## config.mk

```make
export PLATFORM = asap7
export DESIGN_NAME = mem_arbiter
export DESIGN_NICKNAME = d
export VERILOG_FILES = /design/src/rtl/mem_arbiter.sv
export SDC_FILE = /design/constraint.sdc
export NUM_CORES = 1
export LEC_CHECK = 0
export BUFFER_PORTS_ARGS = -buffer_cell BUFx2_ASAP7_75t_R
export CORE_UTILIZATION = 52
export CORNER = TC
export DETAILED_ROUTE_END_ITERATION = 16
export GPL_ROUTABILITY_DRIVEN = 0
export PLACE_DENSITY = 0.82
export SLEW_MARGIN = 20
export SYNTH_ARGS = -nofsm -noshare
export SYNTH_HDL_FRONTEND = slang
export SYNTH_SLANG_ARGS = --single-unit
```

## constraint.sdc

```tcl
# times in ps, capacitances in fF
create_clock -name clk -period 300 [get_ports clk]
set_input_delay 15 -clock clk [delete_from_list [all_inputs] [get_ports clk]]
set_output_delay 15 -clock clk [all_outputs]
set_load 10 [all_outputs]
```

## src/rtl/mem_arbiter.sv

```systemverilog
// Two-requester arbiter in front of a single-port memory controller with fixed read latency.
// Define MEM_ARB_ROUND_ROBIN_EN for round-robin tie-breaking; fixed priority (requester 0) otherwise.
module mem_arbiter #(
  parameter int DATA_WIDTH = 8,
  parameter int ADDR_WIDTH = 16,
  parameter int RD_LATENCY = 1
) (
  input  logic                  clk,
  input  logic                  reset_n,
  input  logic                  req_0,
  input  logic                  req_1,
  input  logic                  rd_wr_0,
  input  logic                  rd_wr_1,
  input  logic [ADDR_WIDTH-1:0] addr_0,
  input  logic [ADDR_WIDTH-1:0] addr_1,
  input  logic [DATA_WIDTH-1:0] wr_data_0,
  input  logic [DATA_WIDTH-1:0] wr_data_1,
  output logic                  gnt_0,
  output logic                  gnt_1,
  output logic                  rd_valid_0,
  output logic                  rd_valid_1,
  output logic [DATA_WIDTH-1:0] rd_data,
  output logic                  mem_rd_wr_valid,
  output logic                  mem_rd_wr,
  output logic [ADDR_WIDTH-1:0] mem_addr,
  output logic [DATA_WIDTH-1:0] mem_wr_data,
  input  logic [DATA_WIDTH-1:0] mem_rd_data
);

  typedef enum logic [1:0] {
    IDLE,
    ISSUE,
    RD_WAIT
  } state_t;

  // Counter is loaded with latency-1 so that RD_WAIT lasts exactly RD_LATENCY cycles.
  localparam logic [3:0] CNT_LOAD = 4'(RD_LATENCY - 1);

  state_t                  state_reg;
  logic [3:0]              cnt_reg;
  logic [1:0]              gnt_reg;
  logic [1:0]              rd_valid_reg;
  logic                    mem_valid_reg;
  logic                    mem_rd_wr_reg;
  logic [ADDR_WIDTH-1:0]   mem_addr_reg;
  logic [DATA_WIDTH-1:0]   mem_wr_data_reg;
  logic [DATA_WIDTH-1:0]   rd_data_reg;
  logic                    owner_reg;

  logic                    tie_winner;
  logic                    win_sel;
  logic                    sel_rd_wr;
  logic [ADDR_WIDTH-1:0]   sel_addr;
  logic [DATA_WIDTH-1:0]   sel_wr_data;

`ifdef MEM_ARB_ROUND_ROBIN_EN
  logic                    last_gnt_reg;

  assign tie_winner = ~last_gnt_reg;
`else
  assign tie_winner = 1'b0;
`endif

  always_comb begin
    win_sel = 1'b0;
    if (req_0 && req_1) begin
      win_sel = tie_winner;
    end else if (req_1) begin
      win_sel = 1'b1;
    end
  end

  assign sel_rd_wr   = win_sel ? rd_wr_1   : rd_wr_0;
  assign sel_addr    = win_sel ? addr_1    : addr_0;
  assign sel_wr_data = win_sel ? wr_data_1 : wr_data_0;

  always_ff @(posedge clk or negedge reset_n) begin
    if (!reset_n) begin
      state_reg       <= IDLE;
      cnt_reg         <= 4'd0;
      gnt_reg         <= 2'b00;
      rd_valid_reg    <= 2'b00;
      mem_valid_reg   <= 1'b0;
      mem_rd_wr_reg   <= 1'b0;
      mem_addr_reg    <= '0;
      mem_wr_data_reg <= '0;
      rd_data_reg     <= '0;
      owner_reg       <= 1'b0;
`ifdef MEM_ARB_ROUND_ROBIN_EN
      last_gnt_reg    <= 1'b1;
`endif
    end else begin
      gnt_reg       <= 2'b00;
      rd_valid_reg  <= 2'b00;
      mem_valid_reg <= 1'b0;
      case (state_reg)
        IDLE: begin
          if (req_0 || req_1) begin
            mem_rd_wr_reg   <= sel_rd_wr;
            mem_addr_reg    <= sel_addr;
            mem_wr_data_reg <= sel_wr_data;
            mem_valid_reg   <= 1'b1;
            gnt_reg         <= win_sel ? 2'b10 : 2'b01;
            owner_reg       <= win_sel;
`ifdef MEM_ARB_ROUND_ROBIN_EN
            last_gnt_reg    <= win_sel;
`endif
            state_reg       <= ISSUE;
          end
        end
        ISSUE: begin
          if (mem_rd_wr_reg) begin
            cnt_reg   <= CNT_LOAD;
            state_reg <= RD_WAIT;
          end else begin
            state_reg <= IDLE;
          end
        end
        RD_WAIT: begin
          if (cnt_reg == 4'd0) begin
            rd_data_reg  <= mem_rd_data;
            rd_valid_reg <= owner_reg ? 2'b10 : 2'b01;
            state_reg    <= IDLE;
          end else begin
            cnt_reg <= cnt_reg - 4'd1;
          end
        end
        default: begin
          state_reg <= IDLE;
        end
      endcase
    end
  end

  assign gnt_0           = gnt_reg[0];
  assign gnt_1           = gnt_reg[1];
  assign rd_valid_0      = rd_valid_reg[0];
  assign rd_valid_1      = rd_valid_reg[1];
  assign rd_data         = rd_data_reg;
  assign mem_rd_wr_valid = mem_valid_reg;
  assign mem_rd_wr       = mem_rd_wr_reg;
  assign mem_addr        = mem_addr_reg;
  assign mem_wr_data     = mem_wr_data_reg;

endmodule
```

==> flow_metrics.py, run 1 <==
metrics = {
    "run_status": {
        "outcome": "finished with violations",
        "violations": "negative hold slack",
    },
    "synthesis": {
        "syn_inst": 258,
        "syn_area_sq_um": 38.8,
        "synth_top_area_share_pct": 44.0,
        "yosysMostFrequentCell": "INVx1",
        "synth_common_cells": "INVx1, DFFASRHQNx1, OR2x2, NOR2x1",
        "async_flop_share_pct": 100,
        "synth_ff_type": "DFFASRHQNx1",
        "ys_ff_latch": 45,
        "synth_top_area_cell": "DFFASRHQNx1",
        "yosysSeqAreaShare_pct": 44.0,
        "yosys-top-cells-area": "DFFASRHQNx1, AO31x2, OR2x2, NOR2x1, INVx1",
        "ys_warn_count": 1,
        "syn_area_per_cell_sq_um": 0.150,
        "ys_types": 27,
    },
    "global_routing": {
        "grt_usage_pct": 9.47,
        "grt_pass1_vias": 3041,
        "grt_pass1_wl_mm": 1.37,
        "grt_max_degree": 46,
        "grt_overflow": 0,
    },
    "clock_tree": {
        "clock_path_buffers": 2,
        "cts-htree-levels": 2,
        "cts_buffers": 5,
        "insertion_delay_ps": 55,
        "cts_resized": 0,
        "cts_tree": "done",
        "postCtsHoldBufs": 52,
        "clock_sinks": 45,
        "root_buffer": "BUFx2",
        "clk_pin_slew_ps": 40,
        "cts_setup_buffers": 0,
    },
    "floorplan": {
        "die_area_sq_um": 113,
        "chipHeight_um": 10.6,
        "core_sq_um": 71.9,
        "die_x_um": 10.6,
        "boundaryPins": 100,
        "start_util_pct": 54.0,
        "rows": 31,
    },
    "sta": {
        "period_share_pct": 91.7,
        "fmax_mhz": 3630,
        "final.hold.worst_slack_ps": -1.34,
        "rsz0062_at_grt": "no",
        "relSlewSlack_pct": 34.9,
        "min_period_ps": 275,
        "drv_slew": 0,
        "setup_violations": 0,
        "hold_viol": 2,
        "fin_setup_tns_ps": 0,
        "worstMarginPinSlew_ps": 208,
        "finClkSkew_ps": 5.23,
    },
    "layout": {
        "n_antenna_cell": 0,
        "syn_to_final_growth_pct": 36.0,
        "largest_register_ffs": 16,
        "drive_gt1_share_pct": 52.7,
        "finalNetCount": 511,
    },
    "power_and_ir_drop": {
        "p_clk_share_pct": 7.7,
        "p_sw_uw": 576,
        "switching_share_pct": 49.7,
        "peakVddDrop_mv": 5.44,
        "power.internal_uw": 582,
        "combPwrFrac_pct": 65.4,
        "p_per_area_nw_per_um2": 21900,
        "pwr-share-seq_pct": 27.0,
        "power.leakage_uw": 0.0344,
    },
    "route": {
        "vias_per_cell": 6.03,
        "routedWlPerCell_um": 1.65,
        "vias": 3088,
        "ant_nets": 0,
        "drt_iter0_drc": 48,
        "firstDrtPassIters": 3,
        "drc": 0,
        "wirelength_um": 845,
    },
    "min_path": {
        "hold_class": "in2async",
    },
    "setup_path": {
        "startpoint_type": "flip-flop",
        "critical_path_required_ps": 342,
        "timing.setup.critical_path_class": "reg2reg",
        "critPathCaptureType": "flip-flop",
        "cp.arrival_ps": 317,
        "crit_fanout": 25,
    },
    "placement": {
        "dp_hpwl_um": 599,
        "io_buffer_count": 99,
    },
    "job": {
        "maxCapViolCount": 0,
    },
}
[final cells by class]
cell class	count	area (sq um)
tie	45	1.97
clock inverter	1	0.0729
inverter	48	2.11
fill	338	19.1
clock buffer	7	0.612
multi-input combinational	146	17.4
sequential	45	17.1
tap	62	1.81
timing repair buffer	158	11.7
[power by group through the flow]
stage / Sequential (uW) / Combinational (uW) / Clock [uW]
6_report: 312 / 756 / 88.9
5_1_grt: 316 / 781 / 93.1
4_1_cts: 312 / 754 / 88.9
3_5_place_dp: 317 / 688 / 0
2_1_floorplan: 311 / 611 / 0
3_3_place_gp: 316 / 681 / 0
[placed cells by master (no fill, tap or decap), drive strengths merged, types with 2 or more instances in the layout]
| master | n |
|---|---|
| OR3 | 2 |
| AND2 | 3 |
| OA31 | 2 |
| AO31 | 23 |
| OR5 | 8 |
| AND4 | 2 |
| OA21 | 11 |
| NAND2 | 3 |
| AND3 | 7 |
| INV | 49 |
| OA211 | 3 |
| AO21 | 23 |
| NOR2 | 25 |
| OAI21 | 4 |
| DFFASRHQN | 45 |
| BUF | 165 |
| OR2 | 26 |
| TIEHI | 45 |
[critical path, cell delays in order (launching register included)]
cell and delay, ps:
DFFASRHQNx1 65, BUFx3 42, AND3x2 76, OR2x2 37, AO31x2 21, BUFx2 18
[worst paths after layout]
kind                       slack [ps]  depth (start not counted)          end    startpoint
min in group clk                    8                          4  mem_addr[6]     addr_1[6]
setup / recovery                   25                          5  mem_addr[4]  state_reg[1]
hold reg to reg                    62                          1    owner_reg     owner_reg
hold / removal                     -1                          2   rd_data[6]       reset_n
max in group asynchronous         247                          2    owner_reg       reset_n
setup reg to reg                   25                          5  mem_addr[4]  state_reg[1]
[metal layers]
metal / part of all wire [%] / vias to the layer above / routed length (um) / global-route usage, %
M1: - / 1183 / - / -
M2: 33 / 1608 / 282 / 19.0
M3: 50 / 226 / 419 / 20.3
M4: 10 / 71 / 86 / 3.03
M5: 6.6 / 0 / 56 / 3.94
M6: 0 / 0 / 0 / 0
M7: 0 / - / 0 / 0
[cell families (layout without fill, tap and decap cells)]
family                 count (synthesis)  count (layout)  synth area share, %
AO/OA/AOI/OAI                         68              68                 26.0
buffers and inverters                 66             214                 11.1
flip-flops                            45              45                 44.0
other                                  1              45                0.113
AND/OR/NAND/NOR                       78              78                 18.9
[stage by stage]
stage / cell area, sq um / util (%) / cells / setup slack [ps] / total power (uW)
after CTS: 52.8 / 73.4 / 512 / 24.3 / 1150
after floorplan: 40.7 / - / 302 / 82.0 / 922
after detailed placement: 48.3 / 67.2 / 452 / 48.0 / 1010
final: 52.8 / 73.4 / 512 / 24.9 / 1160
after global routing: 52.8 / 73.4 / 512 / 12.2 / 1190
after global placement: 48.3 / 67.2 / 452 / 53.6 / 997
Power figures use the tool's default switching activity.
==> run 2: changes to the inputs <==
GPL_ROUTABILITY_DRIVEN = default   (was 0)
PLACE_DENSITY = 0.8   (was 0.82)
==> run 2 against run 1 <==
  * The run now ends clean
  * Clock power is 1% lower
  * Worst setup slack improved by 1.8 ps
  * Clock skew shrank 0.58 ps
  * Die area unchanged
  * Sequential share of layout area up 0.081 points
  * Critical path type unchanged
==> flow_metrics.py, run 2 (synthesis results as in run 1) <==
metrics = {
    "run_status": {
        "outcome": "complete, no violations",
    },
    "clock_tree": {
        "insertion_delay_ps": 54,
        "clk_pin_slew_ps": 38,
        "clock_sinks": 45,
        "cts_resized": 0,
        "cts-htree-levels": 2,
        "cts_tree": "done",
        "clock_path_buffers": 2,
        "cts_buffers": 5,
        "root_buffer": "BUFx2",
    },
    "route": {
        "vias": 3050,
        "ant_nets": 0,
        "vias_per_cell": 5.98,
        "wirelength_um": 839,
        "firstDrtPassIters": 4,
        "drc": 0,
        "routedWlPerCell_um": 1.65,
        "drt_iter0_drc": 65,
    },
    "sta": {
        "period_share_pct": 91.1,
        "setup_violations": 0,
        "worstMarginPinSlew_ps": 203,
        "rsz0062_at_grt": "no",
        "hold_viol": 0,
        "fin_setup_tns_ps": 0,
        "relSlewSlack_pct": 36.6,
        "drv_slew": 0,
        "finClkSkew_ps": 4.65,
        "fmax_mhz": 3660,
        "min_period_ps": 273,
    },
    "floorplan": {
        "boundaryPins": 100,
        "die_x_um": 10.6,
        "die_area_sq_um": 113,
        "chipHeight_um": 10.6,
        "start_util_pct": 54.0,
        "rows": 31,
        "core_sq_um": 71.9,
    },
    "min_path": {
        "hold_class": "in2async",
    },
    "setup_path": {
        "startpoint_type": "flip-flop",
        "reg2reg_from": "state_reg[0]",
        "critPathCaptureType": "flip-flop",
        "critical_path_required_ps": 339,
        "cp.arrival_ps": 313,
        "crit_fanout": 35,
        "startpoint": "state_reg[0]",
        "timing.setup.critical_path_class": "reg2reg",
    },
    "global_routing": {
        "grt_usage_pct": 9.23,
        "grt_pass1_wl_mm": 1.34,
        "grt_overflow": 0,
        "grt_pass1_vias": 3023,
        "grt_max_degree": 46,
    },
    "job": {
        "maxCapViolCount": 0,
    },
    "placement": {
        "dp_hpwl_um": 596,
        "dp_cells": 451,
        "placed_area_sq_um": 48.2,
        "io_buffer_count": 99,
        "gp_congestion": 0.532,
    },
    "layout": {
        "largest_register_ffs": 16,
        "final_cell_mix": "BUFx2, INVx1, DFFASRHQNx1, TIEHIx1, OR2x2",
        "drive_gt1_share_pct": 52.5,
        "syn_to_final_growth_pct": 35.7,
        "fin_area_sq_um": 52.6,
        "finalNetCount": 510,
        "n_antenna_cell": 0,
        "mostFrequentLayoutCell": "BUFx2",
        "final_cells": 510,
    },
    "power_and_ir_drop": {
        "power.leakage_uw": 0.0344,
        "peakVddDrop_mv": 6.30,
        "p_per_area_nw_per_um2": 21900,
    },
}
## run 2: changes by cell type in the layout (fill, tap and decap cells not counted)
cell,delta
BUFx10,+1
BUFx2,-1
BUFx3,-1
BUFx8,-1
## run 2: per-stage QoR
stage               utilization, %  power [uW]  hold slack [ps]  setup WS (ps)
floorplan                        -         922            -6.16           82.0
global placement              67.1         996             57.2           60.1
detailed placement            67.1        1000             58.0           57.0
CTS                           73.2        1150             7.66           34.4
global route                  73.2        1190             5.05           21.2
finish                        73.2        1150             2.06           26.6
## run 2: repair_timing
action | CTS | global route
endpoints found under the setup margin | 0 | 0
hold endpoints to repair | 71 | 0
setup buffers | 0 | 0
hold buffers | 52 | 0
## run 2: worst paths after layout
path,slack [ps],endpoint,cells after the start
worst max-delay path,27,mem_addr[11],5
worst min-delay path,2,cnt_reg[3],2
worst max register to register,27,mem_addr[11],5
worst min register to register,60,owner_reg,1
max in group asynchronous,247,state_reg[0],2
min in group clk,9,mem_addr[2],4
## run 2: worst max-delay path: stages, from the launching register on
cell and delay [ps]:
DFFASRHQNx1 86, OA211x2 54, BUFx6f 37, INVx2 21
OA31x2 31, BUFx2 17
## run 2: cell type report
class,instances,area [sq um]
Multi-Input combinational cell,146,17.4
Sequential cell,45,17.1
Inverter,48,2.11
Tie cell,45,1.97
Tap cell,62,1.81
Clock inverter,1,0.0729
Clock buffer,6,0.569
Timing Repair Buffer,157,11.6
Fill cell,358,19.2
## run 2: routing by layer
metal	GRT usage (%)	vias to the layer above	wire length, um
M1	-	1180	-
M2	18.7	1592	271
M3	19.1	209	407
M4	3.10	69	91
M5	4.28	0	69
M6	0	0	0
M7	0	-	0
## run 2: power by group
| part | switching (uW) | internal [uW] |
|---|---|---|
| Combinational | 472 | 279 |
| Sequential | 47.7 | 267 |
| Clock | 55.4 | 32.4 |
==> run 3: changes to the inputs <==
PLACE_DENSITY = 0.85   (was 0.8)
==> run 3 against run 2 <==
  * Sequential share of layout area unchanged
  * Hold slack better by 5.2 ps
  * Critical path type unchanged
  * Global-route usage about the same
  * Clock power down 1%
  * First-iteration DRC count down 43%
  * Count of clock-buffer cells in the layout unchanged
  * Register-to-register slack worse by 9.7 ps
  * Final area unchanged
==> flow_metrics.py, run 3 (synthesis results as in run 1) <==
metrics = {
    "route": {
        "wirelength_um": 836,
        "vias_per_cell": 5.88,
        "route.m3.wl_um": 399,
        "vias": 3000,
        "routedWlPerCell_um": 1.64,
        "firstDrtPassIters": 3,
        "drc": 0,
        "wl_m4_um": 87,
        "wl_m2_um": 287,
        "drt_iter0_drc": 37,
        "ant_nets": 0,
    },
    "global_routing": {
        "grt_max_degree": 46,
        "grt_usage_pct": 9.27,
        "grt_pass1_vias": 3021,
        "grt_overflow": 0,
        "grt_pass1_wl_mm": 1.35,
    },
    "setup_path": {
        "critical_path_required_ps": 338,
        "reg2reg_from": "state_reg[1]",
        "startpoint_type": "flip-flop",
        "timing.setup.critical_path_class": "reg2reg",
        "startpoint": "state_reg[1]",
        "cp.arrival_ps": 321,
        "critPathCaptureType": "flip-flop",
        "crit_fanout": 25,
    },
    "layout": {
        "fillers": 338,
        "largest_register_ffs": 16,
        "n_antenna_cell": 0,
        "syn_to_final_growth_pct": 35.7,
        "final_cell_mix": "BUFx2, INVx1, DFFASRHQNx1, TIEHIx1, OR2x2",
        "drive_gt1_share_pct": 52.5,
        "finalNetCount": 510,
        "mostFrequentLayoutCell": "BUFx2",
        "final_core_util_pct": 73.2,
    },
    "sta": {
        "drv_slew": 0,
        "period_share_pct": 94.3,
        "relSlewSlack_pct": 40.4,
        "fmax_mhz": 3530,
        "setup_violations": 0,
        "finClkSkew_ps": 5.22,
        "rsz0062_at_grt": "no",
        "worstMarginPinSlew_ps": 191,
        "fin_setup_tns_ps": 0,
        "min_period_ps": 283,
        "hold_viol": 0,
    },
    "floorplan": {
        "chipHeight_um": 10.6,
        "core_sq_um": 71.9,
        "die_x_um": 10.6,
        "boundaryPins": 100,
        "die_area_sq_um": 113,
        "start_util_pct": 54.0,
        "rows": 31,
    },
    "clock_tree": {
        "cts_setup_buffers": 0,
        "cts_tree": "done",
        "cts_resized": 0,
        "cts-htree-levels": 2,
        "root_buffer": "BUFx2",
        "cts_buffers": 5,
        "insertion_delay_ps": 54,
        "clock_sinks": 45,
        "clock_path_buffers": 2,
        "clk_pin_slew_ps": 38,
    },
    "power_and_ir_drop": {
        "p_per_area_nw_per_um2": 21900,
        "peakVddDrop_mv": 5.05,
        "power.leakage_uw": 0.0343,
    },
    "placement": {
        "gp_congestion": 0.569,
        "dp_hpwl_um": 604,
        "io_buffer_count": 99,
    },
    "min_path": {
        "hold_class": "in2async",
    },
    "job": {
        "maxCapViolCount": 0,
    },
    "run_status": {
        "outcome": "complete, no violations",
    },
}
[run 3: area by class of cell]
type	count	area (sq um)	area share, %
clock inverters	1	0.0729	0.139
tie cells	45	1.97	3.74
inverters	48	2.11	4.02
multi-input cells	146	17.4	33.0
repair buffers	157	11.6	22.1
clock buffers	6	0.569	1.08
flip-flops and latches	45	17.1	32.4
well taps	62	1.81	3.43
[run 3: path summary, 6_finish.rpt]
check / slack (ps) / end / cells after the start
min in group clk: 10 / mem_addr[7] / 4
worst max register to register: 17 / mem_wr_data[5] / 5
worst max-delay path: 17 / mem_wr_data[5] / 5
worst min-delay path: 7 / gnt_reg[1] / 2
worst min register to register: 61 / owner_reg / 1
max in group asynchronous: 253 / mem_wr_data[4] / 2
[run 3: metal layers]
metal  share of wire, %  global-route usage [%]  vias to the layer above
M4                   10                    2.85                       64
M7                    0                       0                        -
M2                   34                    19.5                     1542
M6                    0                       0                        0
M5                  7.3                    4.09                        0
M1                    -                       -                     1180
M3                   48                    19.0                      214
[run 3: repair_timing]
action,in CTS,in global routing
hold buffers,52,0
endpoints found under the setup margin,0,0
endpoints found under the hold margin,71,0
[run 3: report_power, final]
part	leakage, uW	switching, uW	internal [uW]
registers	0.00755	44.5	267
logic	0.0260	474	280
clock network	0.000725	54.0	32.5
[run 3: per-stage QoR]
stage	hold WS, ps	cell area (sq um)	power (uW)	worst slack, ps	std cells
detailed placement	56.6	48.2	1000	48.4	451
finish	7.23	52.6	1150	17.0	510
floorplan	-6.16	40.7	922	82.0	302
global placement	56.8	48.2	995	53.7	451
CTS	7.49	52.6	1150	24.2	510
global route	6.52	52.6	1190	11.3	510
[run 3: critical path, stage by stage (launching register included)]
cell,delay (ps)
DFFASRHQNx1,64
BUFx3,41
AND3x2,74
OR2x2,38
AO31x2,21
BUFx2,18
